--- config.mk ---
export PLATFORM = ihp-sg13g2
export DESIGN_NAME = branch_history_unit
export DESIGN_NICKNAME = d
export VERILOG_FILES = /design/src/rtl/branch_history_unit.sv
export SDC_FILE = /design/constraint.sdc
export NUM_CORES = 1
export LEC_CHECK = 0
export CORE_MARGIN = 35
export CORE_UTILIZATION = 40
export DETAILED_ROUTE_END_ITERATION = 16
export DONT_BUFFER_PORTS = 1
export GPL_ROUTABILITY_DRIVEN = 0
export GPL_TIMING_DRIVEN = 0
export PLACE_DENSITY = 0.56
export SETUP_SLACK_MARGIN = 0.3
export SYNTH_ARGS = -nofsm -noshare
export SYNTH_HDL_FRONTEND = slang
export SYNTH_SLANG_ARGS = --single-unit
--- constraint.sdc ---
create_clock -name clk -period 1.7 [get_ports clk]
set_input_delay 0.34 -clock clk [delete_from_list [all_inputs] [get_ports clk]]
set_output_delay 0.34 -clock clk [all_outputs]
set_load 0.02 [all_outputs]
--- src/rtl/branch_history_unit.sv ---
// branch_history_unit: speculative global history with a FIFO of per-branch checkpoints,
// resolved in order at writeback with flush-and-restore on a misprediction.
module branch_history_unit #(
  parameter int DEPTH  = 4,
  parameter int HIST_W = 4
) (
  input  logic                      clk,
  input  logic                      reset_n,
  input  logic                      fetch_branch,
  input  logic                      fetch_predict_taken,
  input  logic [15:0]               fetch_pc,
  input  logic                      stall,
  input  logic                      resolve_valid,
  input  logic                      resolve_taken,
  output logic [HIST_W-1:0]         spec_history,
  output logic                      update_pattern,
  output logic [15:0]               resolved_pc,
  output logic [HIST_W-1:0]         wb_history,
  output logic                      wb_take_jump,
  output logic                      mispredict,
  output logic                      full,
  output logic                      empty,
  output logic [$clog2(DEPTH):0]    inflight_count
);
  localparam int PW = $clog2(DEPTH);
  localparam int CW = PW + 1;
  logic [15:0]       pc_mem   [DEPTH];
  logic [HIST_W-1:0] hist_mem [DEPTH];
  logic [DEPTH-1:0]  pred_mem;
  logic [PW-1:0]     head_q, head_d, tail_q, tail_d;
  logic [CW-1:0]     count_q, count_d;
  logic [HIST_W-1:0] spec_q, spec_d, wb_hist_q;
  logic [15:0]       res_pc_q;
  logic              upd_q, mis_q, take_q;
  logic              push, pop, mis;
  assign full  = count_q == CW'(DEPTH);
  assign empty = count_q == '0;
  assign push  = fetch_branch && !stall && !full;
  assign pop   = resolve_valid && !empty;
  assign mis   = pop && (resolve_taken != pred_mem[head_q]);
  // a misprediction flushes everything, so a same-cycle push is discarded
  always_comb begin
    head_d  = mis ? tail_q : head_q + PW'(pop);
    tail_d  = (push && !mis) ? tail_q + PW'(1) : tail_q;
    count_d = mis ? '0 : count_q + CW'(push) - CW'(pop);
    spec_d  = mis  ? {hist_mem[head_q][HIST_W-2:0], resolve_taken} :
              push ? {spec_q[HIST_W-2:0], fetch_predict_taken} : spec_q;
  end
  always_ff @(posedge clk) begin
    if (push) begin
      pc_mem[tail_q]   <= fetch_pc;
      hist_mem[tail_q] <= spec_q;
      pred_mem[tail_q] <= fetch_predict_taken;
    end
  end
  always_ff @(posedge clk or negedge reset_n) begin
    if (!reset_n) begin
      head_q    <= '0;
      tail_q    <= '0;
      count_q   <= '0;
      spec_q    <= '0;
      upd_q     <= 1'b0;
      mis_q     <= 1'b0;
      take_q    <= 1'b0;
      res_pc_q  <= '0;
      wb_hist_q <= '0;
    end else begin
      head_q  <= head_d;
      tail_q  <= tail_d;
      count_q <= count_d;
      spec_q  <= spec_d;
      upd_q   <= pop;
      mis_q   <= mis;
      if (pop) begin
        res_pc_q  <= pc_mem[head_q];
        wb_hist_q <= hist_mem[head_q];
        take_q    <= resolve_taken;
      end
    end
  end
  assign spec_history   = spec_q;
  assign update_pattern = upd_q;
  assign resolved_pc    = res_pc_q;
  assign wb_history     = wb_hist_q;
  assign wb_take_jump   = take_q;
  assign mispredict     = mis_q;
  assign inflight_count = count_q;
endmodule

==> results.cfg, run 1 <==
[run_status]
violations = max-fanout violations
status = finished with violations

[timing]
slew_of_the_pin_with_the_lowest_slew_margin_ps = 368.9
whs_ps = 75.08
clock.fmax_mhz = 751.6
maxSlewHeadroom_pct = 85.29
hold_viol = 0
finalClockSkew_ps = 7.886
maxSlewViolCount = 0
min_cycle_time_layout_ps = 1330
fanout_violations = 1
grt_setup_unrepaired = yes
setup-tns-final_ps = 0
final_min_period_over_clock_period_pct = 78.26
setup_viol = 0

[global_routing]
grt_overflow = 0
grt_first_pass_wirelength_mm = 24.88
grt_pass1_vias = 3155
grt_max_degree = 35
grt_antenna_before_repair = 0
globalRouteTotalUtil_pct = 4.597

[final_layout]
seqCellArea_um2 = 5786
multi_input_gate_area_in_the_final_layout_um2 = 3279
syn2layout_area_growth_pct = 27.08
count_of_antenna_diodes_in_the_layout = 0
layout.cells.non_filler = 497
final_layout_size_suffix_gt1_share_pct = 19.72
final_core_utilization_pct = 51.94
n_fill_cell = 1200
design.final.nets = 512

[drt]
antenna_left = 0
detailed_routed_wire_length_on_metal4_um = 54
detail_route.iter0.violations = 80
wirelength_mm = 16.97
routed_via_density = 5.779
metal2Wirelength_mm = 8.766
routed_wire_length_per_instance_um = 34.14
via_count = 2872
drt_pre_antenna_iters = 4
metal3WireLength_mm = 8.147
drc = 0

[floorplanning]
total_die_area_um2 = 50310
tapcell.inserted = 0
core_area_um2 = 23300
std_cell_rows = 40
floorplan.die.width_um = 224.3
top_level_ports = 55
initial_utilization_pct = 40.87
die_height_um = 224.3

[logic_synthesis]
seq_area_frac_synth_pct = 60.71
synth_most_common_cell = sg13g2_dfrbpq_1
synth_commonest_cells = sg13g2_dfrbpq_1 (118), sg13g2_mux2_1 (107), sg13g2_mux4_1 (21)
synthesis.yosys.warnings = 1
synth_top_flop_cell = sg13g2_dfrbpq_1
synth_area_per_cell_um2 = 29.57
syn-instance-count = 322
netlist.top_cell.by_area = sg13g2_dfrbpq_1
synth_seq_cells = 118
synth_top_area_share_pct = 60.71
mappedNetlistArea_um2 = 9522
ys_types = 30
leading_cell_types_by_total_area_after_synthesis = sg13g2_dfrbpq_1 (61%), sg13g2_mux2_1 (20%), sg13g2_mux4_1 (8.4%)

[power_and_ir_drop]
p_leak_nw = 808.5
power_frac_comb_pct = 20.7
vdd.ir_drop.worst_v = 0.01234
power.share.sequential_pct = 49.4
p_switching_mw = 2.680
power.density_nw_per_um2 = 1070
switching_share_pct = 20.69
clkPwrFrac_pct = 29.9
internal_power_mw = 10.27

[cts]
ctsLongestPathBuffers = 3
clk_latency_ps = 370
worst_setup_hold_path_clk_slew_ps = 20
clock_sink_count = 118
htree_levels = 5
clk_root_buffer_cell = sg13g2_buf_8
cts_tree = done
cts-buffers-inserted = 49

[flow_run]
maxCapViolations = 0

[critical_path]
worst-path-max-fanout = 8
worstSetupStartpointType = flop
crit_type = reg -> reg
critPathCaptureType = flop
required_ps = 1940
crit_arrival_ps = 1570

[place]
portBuffers = 0
placed_cell_count = 421
hpwl_mm = 12.14

[hold_path]
hold_path_class = in -> async
[layout by cell type (no fill, tap or decap), drive strengths merged, types with 3 or more instances in the layout]
master,instances
a21oi,3
buf,107
dfrbpq,118
inv,12
mux2,111
mux4,21
nand2,6
nand2b,3
nor2,5
nor3,3
o21ai,10
tiehi,84
xnor2,3
xor2,3
[power by group through the flow]
| stage | clock network (mW) | registers [mW] | logic (mW) |
|---|---|---|---|
| 2_1_floorplan | 0 | 6.20 | 2.13 |
| 6_report | 3.88 | 6.40 | 2.68 |
| 3_5_place_dp | 0 | 6.47 | 2.53 |
| 3_3_place_gp | 0 | 6.44 | 2.45 |
| 5_1_grt | 4.10 | 6.55 | 2.88 |
| 4_1_cts | 3.93 | 6.45 | 2.59 |
[cell families after synthesis]
family / count (synthesis) / synth area share [%]
other cells: 1 / 0.07622
simple gates: 24 / 2.420
mux: 132 / 29.63
xor+xnor: 6 / 0.9146
buf+inv: 27 / 4.821
flops: 118 / 60.71
compound gates: 14 / 1.429
[stage by stage]
step | cell area [um2] | total power [mW] | setup WS [ps]
2_1_floorplan | 10120 | 8.331 | 508.1
3_5_place_dp | 10240 | 8.995 | -66.44
3_3_place_gp | 10120 | 8.885 | 358.8
5_1_grt | 12100 | 13.53 | 273.9
4_1_cts | 11890 | 12.97 | 301.7
6_report | 12100 | 12.95 | 369.6
[registers in the layout (all words and copies together) (netlist names)]
name,flops
spec_history,4
head_q,2
wb_take_jump,1
wb_history,4
pc_mem,64
hist_mem,16
pred_mem,4
inflight_count,3
update_pattern,1
mispredict,1
resolved_pc,16
tail_q,2
[timing repair]
| item | in CTS | in global routing |
|---|---|---|
| setup buffers | 3 | 14 |
| pin swaps | 3 | 6 |
| gates resized for setup | 20 | 12 |
| gates cloned | 0 | 0 |
| endpoints found under the hold margin | 0 | 0 |
| hold buffers | 0 | 0 |
| setup endpoints to repair | 90 | 47 |
[path summary, 6_finish.rpt]
path,start,to,slack [ps],cells after the start
max,inflight_count[2]$_DFF_PN0_,head_q[1]$_DFF_PN0_,370,10
min,reset_n,wb_history[3]$_DFFE_PN0P_,80,0
max reg2reg,inflight_count[2]$_DFF_PN0_,head_q[1]$_DFF_PN0_,370,10
min reg2reg,hist_mem[2][1]$_DFFE_PP_,hist_mem[2][1]$_DFFE_PP_,310,1
max in group asynchronous,reset_n,tail_q[0]$_DFFE_PN0P_,1590,0
min in group clk,fetch_pc[7],pc_mem[0][7]$_DFFE_PP_,100,1
[routing by layer]
| metal | global-route usage, % | share of wire (%) |
|---|---|---|
| Metal2 | 10.78 | 52 |
| Metal3 | 7.883 | 48 |
| Metal4 | 0 | 0.32 |
| Metal5 | 0 | 0 |
[final cells by class]
class                           count  area share [%]
Sequential cell                   118           47.82
Clock inverter                     10          0.4498
Buffer                             25           3.959
Inverter                            2         0.08997
Clock buffer                       49           12.43
Multi-Input combinational cell    176           27.10
Tie cell                           84           5.038
Timing Repair Buffer               33           3.119
[worst max-delay path, stage by stage (launching register included)]
cell and delay [ps]:
sg13g2_dfrbpq_2 210, sg13g2_buf_8 90, sg13g2_nor3_2 230, sg13g2_nor2b_1 80, sg13g2_buf_4 100, sg13g2_buf_16 80
sg13g2_and2_1 80, sg13g2_buf_8 90, sg13g2_buf_16 80, sg13g2_buf_16 70, sg13g2_o21ai_1 80
Power figures use the tool's default switching activity.
==> run 2, diff against run 1 <==
- PLACE_DENSITY: 0.56 -> 0.58
- clock period: 1.7 -> 1.2 ns (I/O delays scaled with it)
==> results.cfg, run 2 (synthesized netlist as in run 1, its figures left out) <==
[hold_path]
hold_path_class = in -> async

[critical_path]
critPathCaptureType = flop
worst_path_most_repeated_cell = sg13g2_buf_16
crit_type = reg -> reg
required_ps = 1440
critical_path.cell_chain = buf_8 -> nor3_2 -> nor2b_1 -> buf_4 -> buf_16 -> and2_1 -> buf_8 -> buf_16 -> buf_16 -> o21ai_1
worstSetupStartpointType = flop
worst-path-max-fanout = 8
crit_arrival_ps = 1540
cp_slowest_stage_delay_ps = 220
crit_slowest_cell = sg13g2_dfrbpq_2

[flow_run]
maxCapViolations = 0

[drt]
wirelength_mm = 18.71
detail_route.iter0.violations = 86
drt_pre_antenna_iters = 4
drc = 0
routed_via_density = 5.581
antenna_left = 0
routed_wire_length_per_instance_um = 33.65
via_count = 3103

[final_layout]
final_layout_size_suffix_gt1_share_pct = 25.90
mostFrequentLayoutCells = sg13g2_mux2_1 (107), sg13g2_dfrbpq_1 (101), sg13g2_tiehi (84), sg13g2_buf_8 (53), sg13g2_dlygate4sd3_1 (35)
syn2layout_area_growth_pct = 41.96
max_flop_register = pc_mem
n_fill_cell = 1116
count_of_antenna_diodes_in_the_layout = 0
final_core_utilization_pct = 58.02
design.final.nets = 571
layout.cells.most_common = sg13g2_mux2_1
largest_register_ff_count = 64

[floorplanning]
top_level_ports = 55
total_die_area_um2 = 50310
std_cell_rows = 40
tapcell.inserted = 0
die_height_um = 224.3
core_area_um2 = 23300
initial_utilization_pct = 40.87
floorplan.die.width_um = 224.3

[run_status]
status = finished with violations
violations = negative hold slack, max-fanout violations, negative setup slack

[cts]
ctsLongestPathBuffers = 3
cts_tree = done
clk_latency_ps = 370
worst_setup_hold_path_clk_slew_ps = 30
cts-buffers-inserted = 49
htree_levels = 5
clock_sink_count = 118
clk_root_buffer_cell = sg13g2_buf_8

[global_routing]
grt_overflow = 0
globalRouteTotalUtil_pct = 4.925
grt_first_pass_wirelength_mm = 27.18
grt_antenna_before_repair = 0
grt_pass1_vias = 3462
grt_max_degree = 21

[power_and_ir_drop]
vdd.ir_drop.worst_v = 0.02128
power.density_nw_per_um2 = 1415
totalPowerFinal_mw = 19.13
p_leak_nw = 752.9

[timing]
slew_of_the_pin_with_the_lowest_slew_margin_ps = 262.2
maxSlewHeadroom_pct = 89.54
grt_setup_unrepaired = yes
setup_viol = 92
clock.fmax_mhz = 764.9
fanout_violations = 1
whs_ps = -16.49
maxSlewViolCount = 0
setup-tns-final_ps = -3884
hold_viol = 17
final_min_period_over_clock_period_pct = 109.0
min_cycle_time_layout_ps = 1307
finalClockSkew_ps = 7.714
postLayoutSetupSlackWorst_ps = -107.4

[place]
portBuffers = 0
placement.setup.worst_slack_ps = -496.9
hpwl_mm = 12.26
==> run 2: cell type report <==
type / instances / area [um2] / share of cell area [%]
Clock inverter: 10 / 54.43 / 0.4027
Tie cell: 84 / 609.6 / 4.510
Sequential cell: 118 / 5812 / 42.99
Clock buffer: 49 / 1504 / 11.13
Inverter: 2 / 10.89 / 0.08054
Timing Repair Buffer: 92 / 1669 / 12.35
Buffer: 25 / 558.8 / 4.134
Multi-Input combinational cell: 176 / 3299 / 24.40
==> run 2: critical path: cells and delay by family, from the launching register on <==
| kind | cells | cell delay [ps] |
|---|---|---|
| compound gates | 1 | 90 |
| simple gates | 3 | 370 |
| flops | 1 | 220 |
| buf+inv | 6 | 490 |
==> run 2: stage by stage <==
step / cells / cell area [um2] / hold slack [ps]
2_1_floorplan: 405 / 10190 / 298.6
3_5_place_dp: 421 / 10310 / 309.3
4_1_cts: 537 / 13130 / 0.1157
5_1_grt: 556 / 13520 / 0.4197
6_report: 556 / 13520 / -16.49
3_3_place_gp: 405 / 10190 / 308.0
==> run 2: what timing repair did <==
item	CTS	global route
setup buffers	34	5
endpoints found under the hold margin	61	19
endpoints found under the setup margin	125	144
resized for setup	67	29
hold buffers	23	12
pin swaps	5	3
==> run 2: power breakdown <==
group | internal (mW) | switching, mW | total [mW]
clock network | 3.97 | 1.55 | 5.52
registers | 8.07 | 1.08 | 9.15
logic | 3.09 | 1.37 | 4.46
total | 15.1 | 4.00 | 19.1
==> run 2: worst paths after layout <==
check	startpoint	end	slack (ps)	cells past startpoint
setup reg to reg	inflight_count[2]$_DFF_PN0_	tail_q[0]$_DFFE_PN0P_	-110	10
max in group asynchronous	reset_n	wb_history[3]$_DFFE_PN0P_	360	3
setup / recovery	inflight_count[2]$_DFF_PN0_	tail_q[0]$_DFFE_PN0P_	-110	10
hold / removal	reset_n	resolved_pc[10]$_DFFE_PN0P_	-20	0
hold reg to reg	pc_mem[0][0]$_DFFE_PP_	pc_mem[0][0]$_DFFE_PP_	310	1
min in group clk	fetch_pc[9]	pc_mem[2][9]$_DFFE_PP_	10	1
==> run 2: per-layer routing <==
| layer | global-route usage [%] | wire (um) | vias to the layer above | part of all wire, % |
|---|---|---|---|---|
| Metal1 | - | - | 1671 | - |
| Metal2 | 11.77 | 10250 | 1418 | 55 |
| Metal3 | 8.266 | 8393 | 14 | 45 |
| Metal4 | 0 | 65 | 0 | 0.35 |
| Metal5 | 0 | 0 | - | 0 |
==> run 3, diff against run 2 <==
- CELL_PAD_IN_SITES_DETAIL_PLACEMENT: not set -> 1
- CELL_PAD_IN_SITES_GLOBAL_PLACEMENT: not set -> 1
- PLACE_DENSITY: 0.58 -> 0.65
==> results.cfg, run 3 (synthesized netlist as in run 1, its figures left out) <==
[run_status]
status = finished with violations
violations = max-fanout violations, negative setup slack

[cts]
htree_levels = 5
clk_root_buffer_cell = sg13g2_buf_8
worst_setup_hold_path_clk_slew_ps = 20
clock_sink_count = 118
ctsLongestPathBuffers = 3
cts_tree = done
cts-buffers-inserted = 49
clk_latency_ps = 380

[timing]
slew_of_the_pin_with_the_lowest_slew_margin_ps = 424.6
maxSlewViolCount = 0
setup_viol = 118
whs_ps = 17.16
clock.fmax_mhz = 696.0
min_cycle_time_layout_ps = 1437
fanout_violations = 2
final_min_period_over_clock_period_pct = 119.7
hold_viol = 0
postLayoutSetupSlackWorst_ps = -236.7
finalClockSkew_ps = 27.16
maxSlewHeadroom_pct = 83.07
grt_setup_unrepaired = yes

[place]
hpwl_mm = 12.63
portBuffers = 0
placed_cell_count = 421
postPlaceCellArea_um2 = 10310

[drt]
drt_pre_antenna_iters = 4
wirelength_mm = 21.11
drc = 0
routed_via_density = 5.767
detail_route.iter0.violations = 100
via_count = 3316
routed_wire_length_per_instance_um = 36.71
antenna_left = 0

[final_layout]
layout.cells.most_common = sg13g2_mux2_1
design.final.nets = 590
layout.cells.non_filler = 575
n_fill_cell = 1231
final_core_utilization_pct = 60.03
mostFrequentLayoutCells = sg13g2_mux2_1 (107), sg13g2_dfrbpq_1 (100), sg13g2_tiehi (84), sg13g2_buf_8 (60), sg13g2_buf_16 (40)
final_layout_size_suffix_gt1_share_pct = 27.48
seqCellArea_um2 = 5813
multi_input_gate_area_in_the_final_layout_um2 = 3295
largest_register_ff_count = 64
postLayoutCellArea_um2 = 13990
count_of_antenna_diodes_in_the_layout = 0
max_flop_register = pc_mem
syn2layout_area_growth_pct = 46.88

[critical_path]
timing.rr.start = inflight_count[2]$_DFF_PN0_
timing.reg2reg.setup_slack_ps = -240
crit_arrival_ps = 1680
crit_type = reg -> reg
worst-path-max-fanout = 4
required_ps = 1440
worstSetupStartpointType = flop
worstReg2RegEnd = tail_q[0]$_DFFE_PN0P_
critPathCaptureType = flop
reg2reg_depth = 13

[global_routing]
grt_overflow = 0
grt_max_degree = 22
globalRouteTotalUtil_pct = 5.300
grt_first_pass_wirelength_mm = 29.31
grt_pass1_vias = 3612
grt_antenna_before_repair = 0

[floorplanning]
tapcell.inserted = 0
top_level_ports = 55
die_height_um = 224.3
core_area_um2 = 23300
total_die_area_um2 = 50310
floorplan.die.width_um = 224.3
initial_utilization_pct = 40.87
std_cell_rows = 40

[power_and_ir_drop]
power_frac_comb_pct = 25.3
power.share.sequential_pct = 46.5
totalPowerFinal_mw = 19.68
switching_share_pct = 21.57
internal_power_mw = 15.44
p_switching_mw = 4.246
p_leak_nw = 689.3
vdd.ir_drop.worst_v = 0.01049
clkPwrFrac_pct = 28.2
power.density_nw_per_um2 = 1407

[hold_path]
whs_endpoint = pc_mem[0][14]$_DFFE_PP_
holdPathStages = 1
holdCritStartpoint = fetch_pc[14]
hold_path_class = in -> reg

[flow_run]
maxCapViolations = 0
## run 3: changes by cell type in the layout (fill, tap and decap cells not counted), sizes merged
cell         before  now
dlygate4sd3      35   32
buf             131  153
## run 3: area by class of cell
type | count | share of cell area, %
sequential | 118 | 41.57
multi-input combinational | 176 | 23.56
timing repair buffer | 111 | 15.30
clock buffer | 49 | 10.76
tie | 84 | 4.359
buffer | 25 | 3.996
clock inverter | 10 | 0.3892
inverter | 2 | 0.07784
## run 3: how the worst max path moves through the flow
stage | start | cells after the start | endpoint
after detailed placement | inflight_count[0]$_DFF_PN0_ | 7 | resolved_pc[7]$_DFFE_PN0P_
after global routing | inflight_count[2]$_DFF_PN0_ | 11 | pc_mem[1][15]$_DFFE_PP_
after floorplan | stall | 7 | hist_mem[1][2]$_DFFE_PP_
after CTS | inflight_count[2]$_DFF_PN0_ | 10 | tail_q[1]$_DFFE_PN0P_
after global placement | inflight_count[0]$_DFF_PN0_ | 6 | hist_mem[0][2]$_DFFE_PP_
final | inflight_count[2]$_DFF_PN0_ | 13 | tail_q[0]$_DFFE_PN0P_
## run 3: worst max-delay path, stage by stage, from the launching register on
cell             delay (ps)
sg13g2_dfrbpq_2         210
sg13g2_buf_8             90
sg13g2_buf_8             70
sg13g2_a21oi_2          120
sg13g2_buf_2            120
sg13g2_nand2b_2          60
sg13g2_buf_1             70
sg13g2_buf_1             60
sg13g2_buf_1             60
sg13g2_buf_1             60
sg13g2_buf_1             80
sg13g2_buf_1             80
sg13g2_buf_2             80
sg13g2_o21ai_1          120
## run 3: power by group through the flow
stage	Sequential [mW]	Combinational (mW)	Clock [mW]
after global placement	9.12	3.54	0
final	9.15	4.98	5.55
after global routing	9.36	5.32	5.82
after CTS	9.17	4.43	5.59
after floorplan	8.78	3.10	0
after detailed placement	9.17	3.70	0
## run 3: what timing repair did
action | CTS | global route
setup buffers | 43 | 18
pin swaps | 8 | 6
endpoints found under the setup margin | 125 | 145
gates resized for setup | 79 | 61
endpoints found under the hold margin | 61 | 20
hold buffers | 25 | 7
## run 3: per-stage QoR
stage                     setup TNS [ps]  worst slack, ps
after detailed placement          -32910           -489.9
after global routing              -26950           -370.7
after CTS                          -5897           -127.8
after global placement             -3254           -89.32
after floorplan                        0            114.7
final                             -13600           -236.7
## run 3: layer usage
layer	global-route usage (%)	wire length, um	share of wire [%]
Metal2	13.12	11880	56
Metal3	8.535	9126	43
Metal4	0	95	0.45
Metal5	0	0	0
